==> config.mk <==
export PLATFORM = ihp-sg13g2
export DESIGN_NAME = alu_sequencer
export DESIGN_NICKNAME = d
export VERILOG_FILES = /design/src/rtl/alu_sequencer_pkg.sv /design/src/rtl/alu_sequencer.sv
export SDC_FILE = /design/constraint.sdc
export NUM_CORES = 1
export LEC_CHECK = 0
export BUFFER_PORTS_ARGS = -buffer_cell sg13g2_buf_4
export CAP_MARGIN = 40
export CORE_ASPECT_RATIO = 1.75
export CORE_MARGIN = 20
export CORE_UTILIZATION = 48
export CTS_BUF_LIST = sg13g2_buf_16
export DETAILED_ROUTE_END_ITERATION = 8
export HOLD_SLACK_MARGIN = 0.05
export PLACE_DENSITY_LB_ADDON = 0.3
export SLEW_MARGIN = 30
export SYNTH_ARGS = -nofsm -noshare
export SYNTH_HDL_FRONTEND = slang
export SYNTH_SLANG_ARGS = --single-unit
==> constraint.sdc <==
create_clock -name clock -period 2.1 [get_ports clock]
set_clock_uncertainty 0.2 [all_clocks]
set_input_delay 0.105 -clock clock [delete_from_list [all_inputs] [get_ports clock]]
set_output_delay 0.105 -clock clock [all_outputs]
set_load 0.01 [all_outputs]
==> src/rtl/alu_sequencer_pkg.sv <==
// Shared definitions for the ALU sequencer: opcode values and FSM states.
package alu_sequencer_pkg;

    // Opcode that routes through the pipelined divider.
    localparam logic [2:0] OP_DIV = 3'b011;

    typedef enum logic [1:0] {
        ST_IDLE,
        ST_EXEC,
        ST_DIVW,
        ST_DONE
    } state_t;

    // Opcodes 11x have no ALU function; their result is forced to zero.
    function automatic logic op_invalid(input logic [2:0] op);
        return op[2:1] == 2'b11;
    endfunction

endpackage

==> src/rtl/alu_sequencer.sv <==
// Drives the combinational ALU for one operation per start/done handshake.
// Operands are held stable while the divider pipeline runs, then the
// ALU result is captured into res alongside a div_zero flag.
module alu_sequencer
    import alu_sequencer_pkg::*;
#(
    parameter int WIDTH   = 16,
    parameter int DIV_LAT = 4
) (
    input  logic             clock,
    input  logic             reset,
    input  logic             start,
    input  logic [2:0]       op,
    input  logic [WIDTH-1:0] opa,
    input  logic [WIDTH-1:0] opb,
    output logic             busy,
    output logic             done,
    output logic [WIDTH-1:0] res,
    output logic             div_zero,
    output logic [2:0]       alu_s,
    output logic [WIDTH-1:0] alu_a,
    output logic [WIDTH-1:0] alu_b,
    output logic             alu_diven,
    input  logic [WIDTH-1:0] alu_result
);

    localparam int CW = $clog2(DIV_LAT) + 1;

    state_t        state, state_nxt;
    logic [CW-1:0] cnt;
    logic          div_real;

    // A divide only engages the divider when the divisor is non-zero.
    assign div_real = (op == OP_DIV) && (opa != '0);

    // State register.
    always_ff @(posedge clock or posedge reset) begin
        if (reset) state <= ST_IDLE;
        else       state <= state_nxt;
    end

    // Next-state and handshake outputs.
    always_comb begin
        state_nxt = state;
        busy      = (state != ST_IDLE);
        done      = (state == ST_DONE);
        case (state)
            ST_IDLE: if (start) state_nxt = div_real ? ST_DIVW : ST_EXEC;
            ST_EXEC: state_nxt = ST_DONE;
            ST_DIVW: if (cnt == '0) state_nxt = ST_DONE;
            ST_DONE: state_nxt = ST_IDLE;
            default: state_nxt = ST_IDLE;
        endcase
    end

    // Operand latch, divider enable/countdown and result capture.
    always_ff @(posedge clock or posedge reset) begin
        if (reset) begin
            res       <= '0;
            div_zero  <= 1'b0;
            alu_s     <= '0;
            alu_a     <= '0;
            alu_b     <= '0;
            alu_diven <= 1'b0;
            cnt       <= '0;
        end else begin
            case (state)
                ST_IDLE: begin
                    if (start) begin
                        alu_s <= op;
                        alu_a <= opa;
                        alu_b <= opb;
                        if (div_real) begin
                            alu_diven <= 1'b1;
                            cnt       <= CW'(DIV_LAT - 1);
                        end
                    end
                end
                ST_EXEC: begin
                    // A divide reaching EXEC always had a zero divisor.
                    res      <= (op_invalid(alu_s) || alu_s == OP_DIV) ? '0 : alu_result;
                    div_zero <= (alu_s == OP_DIV);
                end
                ST_DIVW: begin
                    if (cnt == '0) begin
                        res       <= alu_result;
                        div_zero  <= 1'b0;
                        alu_diven <= 1'b0;
                    end else begin
                        cnt <= cnt - 1'b1;
                    end
                end
                default: ;
            endcase
        end
    end

endmodule

### After elaboration in Yosys (flattened, before gate mapping)

Index checks and enable logic that the tools add are counted.

| storage, ports and cells | value |
|---|---|
| register bits after elaboration | 58 |
| logic and storage cells | 48 |
| latch bits | 0 |
| bits of input ports | 54 |
| memories kept | 0 |
| RAM bits | 0 |
| bits in read-only memories | 0 |
| output and inout port bits | 55 |

| operators by class | value |
|---|---|
| $mul | 0 |
| eq/ne operators | 10 |
| reductions and logical operators | 13 |
| shift operators | 0 |
| $add $sub $neg | 1 |
| divide/modulo/power cells | 0 |
| bitwise operators | 0 |
| magnitude comparators | 0 |
| multiplexer cells | 16 |

Operators with widths:

| cell | count |
|---|---|
| 2-to-1 mux 16 bit | 2 |
| case mux 16 bit (2 select lines) | 1 |
| nonzero test 16 bit | 1 |
| 2-to-1 mux 3 bit | 3 |
| inequality test 2 bit, second input constant | 4 |
| case mux 2 bit (4 select lines) | 1 |
| AND reduction 4 bit | 2 |
| equality test 2 bit, second input constant | 3 |
| equality test 3 x 2 -> 1 bit, second input constant | 2 |
| 2-to-1 mux 2 bit | 3 |
| case mux 3 bit (2 select lines) | 1 |
| AND reduction 2 bit | 3 |
| nonzero test 2 bit | 3 |
| case mux 1 bit (2 select lines) | 2 |
| logical NOT 3 bit | 1 |
| 2-to-1 mux 1 bit | 3 |
| subtractor 3 x 1 -> 3 bit, second input constant | 1 |
| equality test 2 x 1 -> 1 bit, second input constant | 1 |
| logical NOT 2 bit | 1 |
| logical AND 1 bit | 1 |
| logical OR 1 bit | 1 |

### Longest topological paths before layout

Gate-level depths: netlist (run 1).

| depth | value |
|---|---|
| depth in word-level cells | 5 |
| depth in mapped cells | 7 |
| depth with buffers taken out | 4 |

### Worst setup path after synthesis (run 1)

OpenSTA, ideal clock, no wires.

| path | value |
|---|---|
| kind | register to register |
| start | register state[1] |
| end | register res[0] |
| period minus slack after synthesis | 1176 ps |
| arrival time | 849 ps |
| slack | 924 ps |
| data required time | 1774 ps |
| stages on the path, launching flop included | 8 |
| library setup time | 126 ps |
| buffers on the path | 3 |
| cell sequence | dfrbpq_1 nor2b_2 nand3b_1 buf_4 and2_1 buf_4 buf_8 o21ai_1 |

| between the ends | value |
|---|---|
| word-level cells in the longest chain between the ends | 3 |
| elaborated cells between the ends (all ways) | 6 |
| classes of those cells | 3 x eq/ne; 1 x mux; 2 x reduce/logical |

Ends and longest elaborated chain:

| what | line | source |
|---|---|---|
| start, declared | alu_sequencer.sv:29 | `state_t state, state_nxt;` |
| start signal, assigned | alu_sequencer.sv:39 | `else state <= state_nxt;` |
| equality test 2 bit or equality test 2 x 1 -> 1 bit (tied branches) | alu_sequencer.sv:67 | `case (state)` |
| inequality test 2 bit (no source line) or nonzero test 2 bit (tied branches) | n/a |  |
| AND reduction 2 bit (no source line) | n/a |  |
| end signal, assigned | alu_sequencer.sv:81 | `res <= (op_invalid(alu_s) \|\| alu_s == OP_DIV) ? '0 : alu_result;` |
| end signal, assigned | alu_sequencer.sv:86 | `res <= alu_result;` |
| end, declared | alu_sequencer.sv:18 | `output logic [WIDTH-1:0] res,` |

Several ways; a longest one is shown, not always the timed one.
A chain may end at the register's enable or synchronous reset.

### Worst setup path after layout (run 1)

| path | value |
|---|---|
| start | register state[1] |
| end | register res[2] |

The elaborated chain is that of the path after synthesis.

==> flow_summary.yaml, run 1 <==
power:
  p_leak_uw: 0.1711
  power_switching_uw: 1381
  combPwrFrac: 0.285
  p_clk_frac: 0.280
  switching_share: 0.2417
  power_density_nw_per_um2: 751.2
  sequentialPowerShare: 0.435
  ir_worst_vdd_uv: 9243
  p_int_uw: 4334
worst_setup_path:
  crit_slowest_cell: "nand3b_1"
  cp-end-kind: "flip-flop"
  required_ns: 1.95
  cp_num_buf_inv: 2
  worst_path_most_repeated_cell: "buf_1"
  startpoint: "state[1]"
  startpoint_type: "flip-flop"
  cp_cell_sequence: "nor2b_2 -> nand3b_1 -> and2_1 -> buf_1 -> buf_1 -> o21ai_1"
  worst-setup-path-type: "reg -> reg"
  cp_top_family: "simple AND/OR/NAND/NOR gates"
  cp_max_fo: 8
  crit_arrival_ns: 1.55
  max_stage_delay_ns: 0.23
  rr_startpoint: "state[1]"
place:
  numPortBuffers: 108
  place_ws_ns: 0.6165
  placed_area_um2: 5939
  gp_congestion: 0.5830
  dp_hpwl_um: 8074
  dp.cells: 309
route:
  routed_wl_um: 13140
  metal3WireLength_um: 4678
  routedWlPerCell_um: 34.12
  wl_metal2_um: 7880
  viasPerCell: 5.945
  ant_nets: 0
  wl_metal4_um: 551
  dr.pass1.iters: 4
  vias: 2289
  drc: 0
  drtIter0Drc: 135
layout:
  area_growth_syn_to_layout_pct: 75.44
  fill_cells: 217
  drive_gt1_frac: 0.3273
  fin_nets: 435
  layoutNonFillerInstCount: 385
  final_area_um2: 7608
  diodes: 0
clock_tree:
  insertion_delay_ns: 0.21
  cts_tree: "done"
  clock-sinks: 58
  cts_htree_levels: 4
  holdBufCountCts: 53
  cts_buffers: 17
  cts-resized-gates: 0
  cts_root_buffer: "buf_16"
  clk_pin_slew_ns: 0.02
  clock_path_buffers: 2
  postCtsSetupBuffers: 0
timing:
  rsz0062_at_grt: "false"
  setup_tns_ns: 0
  drv_slew: 0
  hold_violations: 0
  slew_headroom: 0.8984
  tightest_slew_ns: 0.2547
  drv_fanout: 1
  period_share: 0.8133
  finalSetupViolCount: 0
  setup_slack_ns: 0.3921
  timing.fmax_ghz: 0.5855
  period_minus_slack_ns: 1.708
global_route:
  grt_max_degree: 17
  antenna_found_initial: 0
  grt_overflow_total: 0
  grt_pass1_wl_um: 19180
  grt_pass1_vias: 2334
  grtUsageTotal: 0.1015
flow_run:
  drv_cap: 0
hold_path:
  holdCritStartpoint: "res[0]"
  hp-class: "reg -> reg"
logic_synthesis:
  synth-seq-cells: 58
  syn_nets: 245
  syn_area_um2: 4336
  yosysWarnings: 1
  synth.distinct_cells: 23
  ys_seq_area_frac: 0.6552
  netlist_instances: 191
  avgSynthCellArea_um2: 22.70
floorplan:
  ios: 109
  start_util: 0.5013
  core_area_um2: 8651
  die_y_um: 165.7
  nWellTaps: 0
  rows: 32
  die_area_um2: 18540
  die_w_um: 111.9
status:
  status: "finished with violations"
  failed_checks: "fanout limit"
==> worst min-delay path: cells and delay by family (launching register included) <==
| kind | cells | cell delay (ns) |
|---|---|---|
| flops | 1 | 0.18 |
| simple gates | 1 | 0.04 |
| compound gates | 1 | 0.04 |
==> logic make-up (layout without fill, tap and decap cells) <==
family	count (synthesis)	in the layout	synth area share
AOI/OAI and AO/OA	24	24	0.05187
xor gates and xnor gates	1	1	0.003347
buffers and inverters	30	224	0.05063
DFF	58	58	0.6552
muxes	35	35	0.1464
and+or+nand+nor	43	43	0.09247
==> cell usage after synthesis, drive strengths merged <==
library cell	n	share of area
or2	1	0.0021
and3	1	0.0029
nand4	2	0.0050
nand2b	4	0.0084
buf	10	0.026
a21o	1	0.0029
dfrbpq	58	0.66
o21ai	17	0.036
nand2	5	0.0084
nor2b	1	0.0029
nor2	2	0.0033
xor2	1	0.0033
nand3b	1	0.0029
nor4	5	0.013
inv	20	0.025
and2	3	0.0063
a22oi	2	0.0050
nand3	18	0.038
mux2	35	0.15
a21oi	4	0.0084
==> power groups by stage <==
stage / sequential (uW) / clock [uW] / combinational (uW)
after detailed placement: 2460 / 0 / 1480
after floorplan: 2500 / 0 / 626
final: 2490 / 1600 / 1630
after global placement: 2450 / 0 / 1450
after CTS: 2460 / 1590 / 1570
after global routing: 2520 / 1660 / 1740
==> state kept, by name (all words and copies together) (netlist names) <==
| signal | count |
|---|---|
| alu_s | 3 |
| div_zero | 1 |
| res | 16 |
| cnt | 3 |
| alu_a | 16 |
| alu_diven | 1 |
| state | 2 |
| alu_b | 16 |
==> placed cells by master (no fill, tap or decap), drive strengths merged <==
| master | count |
|---|---|
| nand2b | 4 |
| buf | 145 |
| and3 | 1 |
| o21ai | 17 |
| nor2b | 1 |
| xor2 | 1 |
| a22oi | 2 |
| nor2 | 2 |
| a21oi | 4 |
| nor4 | 5 |
| nand3b | 1 |
| mux2 | 35 |
| dlygate4sd3 | 53 |
| nand2 | 5 |
| dfrbpq | 58 |
| a21o | 1 |
| and2 | 3 |
| nand3 | 18 |
| or2 | 1 |
| nand4 | 2 |
| inv | 26 |
==> per-layer routing <==
| layer | vias to the layer above | part of all wire | track usage |
|---|---|---|---|
| Metal1 | 1098 | - | - |
| Metal2 | 1097 | 0.60 | 0.3026 |
| Metal3 | 90 | 0.36 | 0.1176 |
| Metal4 | 4 | 0.042 | 0.009170 |
| Metal5 | - | 0.0019 | 0 |
==> layout make-up <==
class,instances,area [um^2],share of cell area
Clock buffer,17,771.1,0.1014
Clock inverter,6,32.66,0.004293
Inverter,20,108.9,0.01431
Multi-Input combinational cell,103,1276,0.1677
Sequential cell,58,2841,0.3735
Timing Repair Buffer,181,2578,0.3389
==> worst paths after layout <==
| kind | to | slack (ns) | depth (start not counted) |
|---|---|---|---|
| setup / recovery | res[2] | 0.39 | 6 |
| hold / removal | res[0] | 0.1 | 2 |
| setup reg to reg | res[2] | 0.39 | 6 |
| hold reg to reg | res[0] | 0.1 | 2 |
| max in group asynchronous | alu_a[9] | 0.74 | 5 |
| min in group asynchronous | alu_a[0] | 0.40 | 3 |
==> metrics by stage <==
step | hold WS [ns] | power [uW] | util
after floorplan | 0.01501 | 3130 | -
after global placement | 0.07756 | 3901 | 0.6865
after detailed placement | 0.08336 | 3944 | 0.6865
after CTS | 0.09557 | 5625 | 0.8794
after global routing | 0.1118 | 5911 | 0.8794
final | 0.09857 | 5715 | 0.8794
Power figures use the tool's default switching activity.
==> inputs of run 2 (changes only) <==
--- a/config.mk
+++ b/config.mk
@@ -9,7 +9,7 @@
 export CAP_MARGIN = 40
 export CORE_ASPECT_RATIO = 1.75
 export CORE_MARGIN = 20
-export CORE_UTILIZATION = 48
+export CORE_UTILIZATION = 44
 export CTS_BUF_LIST = sg13g2_buf_16
 export DETAILED_ROUTE_END_ITERATION = 8
 export HOLD_SLACK_MARGIN = 0.05
==> constraint.sdc (replaced) <==
create_clock -name clock -period 1.4 [get_ports clock]
set_clock_uncertainty 0.2 [all_clocks]
set_input_delay 0.07 -clock clock [delete_from_list [all_inputs] [get_ports clock]]
set_output_delay 0.07 -clock clock [all_outputs]
set_load 0.01 [all_outputs]
==> flow_summary.yaml, run 2 (synthesis gave the netlist of run 1 again) <==
status:
  status: "finished with violations"
  failed_checks: "fanout limit"
timing:
  holdWs_ns: 0.09085
  drv_fanout: 1
  setup_tns_ns: 0
  period_share: 0.9390
  rsz0062_at_grt: "false"
  slew_headroom: 0.9101
  hold_violations: 0
  tightest_slew_ns: 0.2254
  finalSetupViolCount: 0
  period_minus_slack_ns: 1.315
  timing.fmax_ghz: 0.7607
  drv_slew: 0
floorplan:
  rows: 34
  core_area_um2: 9624
  ios: 109
  nWellTaps: 0
  die_y_um: 171.3
  die_area_um2: 19710
  die_w_um: 115.0
  start_util: 0.4506
place:
  gp_congestion: 0.5597
  dp_hpwl_um: 7896
  numPortBuffers: 108
route:
  dr.pass1.iters: 5
  drc: 0
  routedWlPerCell_um: 29.97
  viasPerCell: 5.408
  ant_nets: 0
  routed_wl_um: 11750
  vias: 2120
  drtIter0Drc: 122
worst_setup_path:
  reg2reg_depth: 6
  cp_cell_sequence: "dlygate4sd3_1 -> buf_4 -> nor4_2 -> nand4_1 -> nand4_1 -> and3_1"
  startpoint: "opa[2]"
  cp-end-kind: "flip-flop"
  max_stage_delay_ns: 0.38
  worst_path_most_repeated_cell: "nand4_1"
  startpoint_type: "primary input"
  required_ns: 1.29
  crit_slowest_cell: "dlygate4sd3_1"
  crit_arrival_ns: 1.20
  rr_startpoint: "state[1]"
  worst-setup-path-type: "in -> reg"
  r2r-end: "res[4]"
  crit_path_end: "cnt[2]"
  cp_max_fo: 4
  regToRegSetupSlack_ns: 0.11
flow_run:
  drv_cap: 0
power:
  ir_worst_vdd_uv: 6865
  power_density_nw_per_um2: 1095
  p_leak_uw: 0.2170
global_route:
  metal2_usage: 0.2574
  antenna_found_initial: 0
  gr-usage-metal4: 0
  grt_overflow_total: 0
  busiest_layer: "Metal2"
  grt_max_degree: 17
  grt_util_metal3: 0.1062
  grtUsageTotal: 0.08681
  grt_pass1_wl_um: 17470
  grt_pass1_vias: 2280
clock_tree:
  cts_htree_levels: 4
  insertion_delay_ns: 0.21
  clock-sinks: 58
  cts_tree: "done"
  cts_buffers: 17
  cts_root_buffer: "buf_16"
  clock_path_buffers: 2
  clk_pin_slew_ns: 0.02
layout:
  area_growth_syn_to_layout_pct: 77.78
  fin_nets: 442
  drive_gt1_frac: 0.3469
  diodes: 0
  mostFrequentLayoutCells: "buf_4 (109), dfrbpq_1 (58), dlygate4sd3_1 (53)"
  reg_top3: "alu_a: 16 flops, alu_b: 16 flops, res: 16 flops"
  layout_commonest_cell: "buf_4"
hold_path:
  hp-class: "reg -> reg"
run 2: where the power goes:
group / internal [uW] / switching, uW
clock: 1760 / 610
sequential: 3360 / 334
combinational: 1400 / 970
run 2: worst min path at each step:
stage / startpoint / endpoint / slack, ns / cells after the start
3_5_place_dp: alu_result[10] / res[10] / 0.05 / 3
3_3_place_gp: alu_result[10] / res[10] / 0.04 / 3
6_report: res[10] / res[10] / 0.09 / 2
4_1_cts: res[2] / res[2] / 0.09 / 2
2_1_floorplan: alu_result[0] / res[0] / -0.02 / 2
5_1_grt: res[10] / res[10] / 0.11 / 2
run 2: metal layers:
| layer | share of wire | routed length (um) |
|---|---|---|
| Metal2 | 0.61 | 7192 |
| Metal3 | 0.36 | 4183 |
| Metal4 | 0.031 | 366 |
| Metal5 | 0.00051 | 6 |
run 2: per-stage QoR:
stage	util	total power, uW	area, um^2	setup slack [ns]	std cells
2_1_floorplan	-	4691	4338	0.2245	191
3_5_place_dp	0.6227	5936	5993	0.1487	314
6_report	0.8011	8439	7709	0.08540	392
3_3_place_gp	0.6227	5879	5993	0.1880	314
5_1_grt	0.8011	8807	7709	0.03111	392
4_1_cts	0.7962	8428	7662	0.02092	390
run 2: final cells by class:
class / count / area, um^2
Timing Repair Buffer: 188 / 2645
Sequential cell: 58 / 2841
Multi-Input combinational cell: 103 / 1308
Inverter: 20 / 110.7
Clock inverter: 6 / 32.66
Fill cell: 326 / 1914
Clock buffer: 17 / 771.1
run 2: worst max-delay path, delay by kind of cell:
family / cells / cell delay, ns
simple gates: 4 / 0.65
buf+inv: 2 / 0.47
run 2: what timing repair did:
| item | in CTS | in global routing |
|---|---|---|
| setup endpoints to repair | 0 | 4 |
| setup buffers | 0 | 2 |
| hold endpoints to repair | 59 | 0 |
| hold buffers | 53 | 0 |
| resized for setup | 0 | 3 |
==> inputs of run 3 (changes only) <==
--- a/config.mk
+++ b/config.mk
@@ -14,6 +14,7 @@
 export DETAILED_ROUTE_END_ITERATION = 8
 export HOLD_SLACK_MARGIN = 0.05
 export PLACE_DENSITY_LB_ADDON = 0.3
+export RECOVER_POWER = 50
 export SLEW_MARGIN = 30
 export SYNTH_ARGS = -nofsm -noshare
 export SYNTH_HDL_FRONTEND = slang
==> flow_summary.yaml, run 3 (synthesis gave the netlist of run 1 again) <==
status:
  status: "finished with violations"
  failed_checks: "fanout limit"
power:
  p_leak_uw: 0.2234
  ir_worst_vdd_uv: 8986
  power_density_nw_per_um2: 1083
route:
  ant_nets: 0
  routedWlPerCell_um: 30.19
  viasPerCell: 5.408
  vias: 2120
  drc: 0
  routed_wl_um: 11830
  dr.pass1.iters: 4
  drtIter0Drc: 123
worst_setup_path:
  crit_slowest_cell: "dlygate4sd3_1"
  cp_cell_sequence: "dlygate4sd3_1 -> buf_4 -> nor4_2 -> nand4_1 -> nand4_1 -> and3_1"
  worst_path_most_repeated_cell: "nand4_1"
  reg2reg_depth: 6
  crit_arrival_ns: 1.20
  startpoint_type: "primary input"
  worst-setup-path-type: "in -> reg"
  required_ns: 1.29
  r2r-end: "res[4]"
  cp_max_fo: 4
  cp-end-kind: "flip-flop"
  max_stage_delay_ns: 0.38
  regToRegSetupSlack_ns: 0.12
  rr_startpoint: "state[1]"
place:
  dp_hpwl_um: 7896
  dp.cells: 314
  gp_congestion: 0.5597
  placed_area_um2: 5993
  numPortBuffers: 108
floorplan:
  ios: 109
  die_y_um: 171.3
  nWellTaps: 0
  die_w_um: 115.0
  die_area_um2: 19710
  core_area_um2: 9624
  start_util: 0.4506
  rows: 34
clock_tree:
  insertion_delay_ns: 0.21
  clock-sinks: 58
  clk_pin_slew_ns: 0.02
  cts_root_buffer: "buf_16"
  cts_tree: "done"
  clock_path_buffers: 2
  cts_buffers: 17
  cts_htree_levels: 4
layout:
  layoutNonFillerInstCount: 392
  fin_nets: 442
  area_growth_syn_to_layout_pct: 71.21
  final_area_um2: 7425
  reg_top3: "alu_a: 16 flops, alu_b: 16 flops, res: 16 flops"
  mostFrequentLayoutCells: "buf_1 (60), dfrbpq_1 (58), dlygate4sd3_1 (53), buf_4 (53), mux2_1 (35)"
  drive_gt1_frac: 0.2015
  diodes: 0
  layout_commonest_cell: "buf_1"
timing:
  period_share: 0.9341
  timing.fmax_ghz: 0.7646
  slew_headroom: 0.9119
  drv_fanout: 1
  setup_tns_ns: 0
  finalSetupViolCount: 0
  rsz0062_at_grt: "false"
  tightest_slew_ns: 0.2208
  hold_violations: 0
  period_minus_slack_ns: 1.308
  drv_slew: 0
global_route:
  grt_overflow_total: 0
  grt_pass1_wl_um: 17470
  antenna_found_initial: 0
  grt_pass1_vias: 2280
  grt_max_degree: 17
  grtUsageTotal: 0.08681
hold_path:
  holdCritStartpoint: "res[10]"
  hp-class: "reg -> reg"
  min_to: "res[10]"
  hold_path_depth: 2
flow_run:
  drv_cap: 0
==> run 3: final cells by class <==
cell class,count,area [um^2]
timing repair buffer,188,2362
inverter,20,108.9
clock buffer,17,771.1
fill,352,2199
multi-input combinational,103,1308
sequential,58,2841
clock inverter,6,32.66
==> run 3: worst max-delay path, delay by kind of cell <==
kind	cells	cell delay, ns
simple gates	4	0.66
buf+inv	2	0.47
==> run 3: power breakdown <==
part	switching, uW	internal, uW
Sequential	286	3360
Combinational	974	1040
Clock	616	1760
==> run 3: timing repair <==
item                       CTS  global route
hold endpoints to repair    59             0
setup endpoints to repair    0             4
hold buffers                53             0
gates resized for setup      0             3
setup buffers                0             2
==> run 3: per-layer routing <==
metal   global-route usage  vias up  wire [um]
Metal5                   0        -          0
Metal4                   0        0        221
Metal3              0.1062       33       4206
Metal2              0.2574      978       7406
Metal1                   -     1109          -
==> run 3: how the worst max path moves through the flow <==
stage	to	from	cells past startpoint	slack [ns]
after floorplan	res[0]	state[1]	7	0.22
after global placement	res[15]	state[1]	6	0.19
after detailed placement	res[0]	state[1]	6	0.15
after CTS	cnt[2]	opa[2]	6	0.02
after global routing	cnt[2]	opa[6]	6	0.03
final	cnt[2]	opa[2]	6	0.09
==> run 3: per-stage QoR <==
stage                       util  setup slack [ns]  hold slack (ns)  total power [uW]
after floorplan                -            0.2245         -0.01999              4691
after global placement    0.6227            0.1880          0.04486              5879
after detailed placement  0.6227            0.1487          0.04963              5936
after CTS                 0.7962           0.02092          0.09093              8428
after global routing      0.7715           0.03111           0.1067              8403
final                     0.7715           0.09221          0.08750              8038
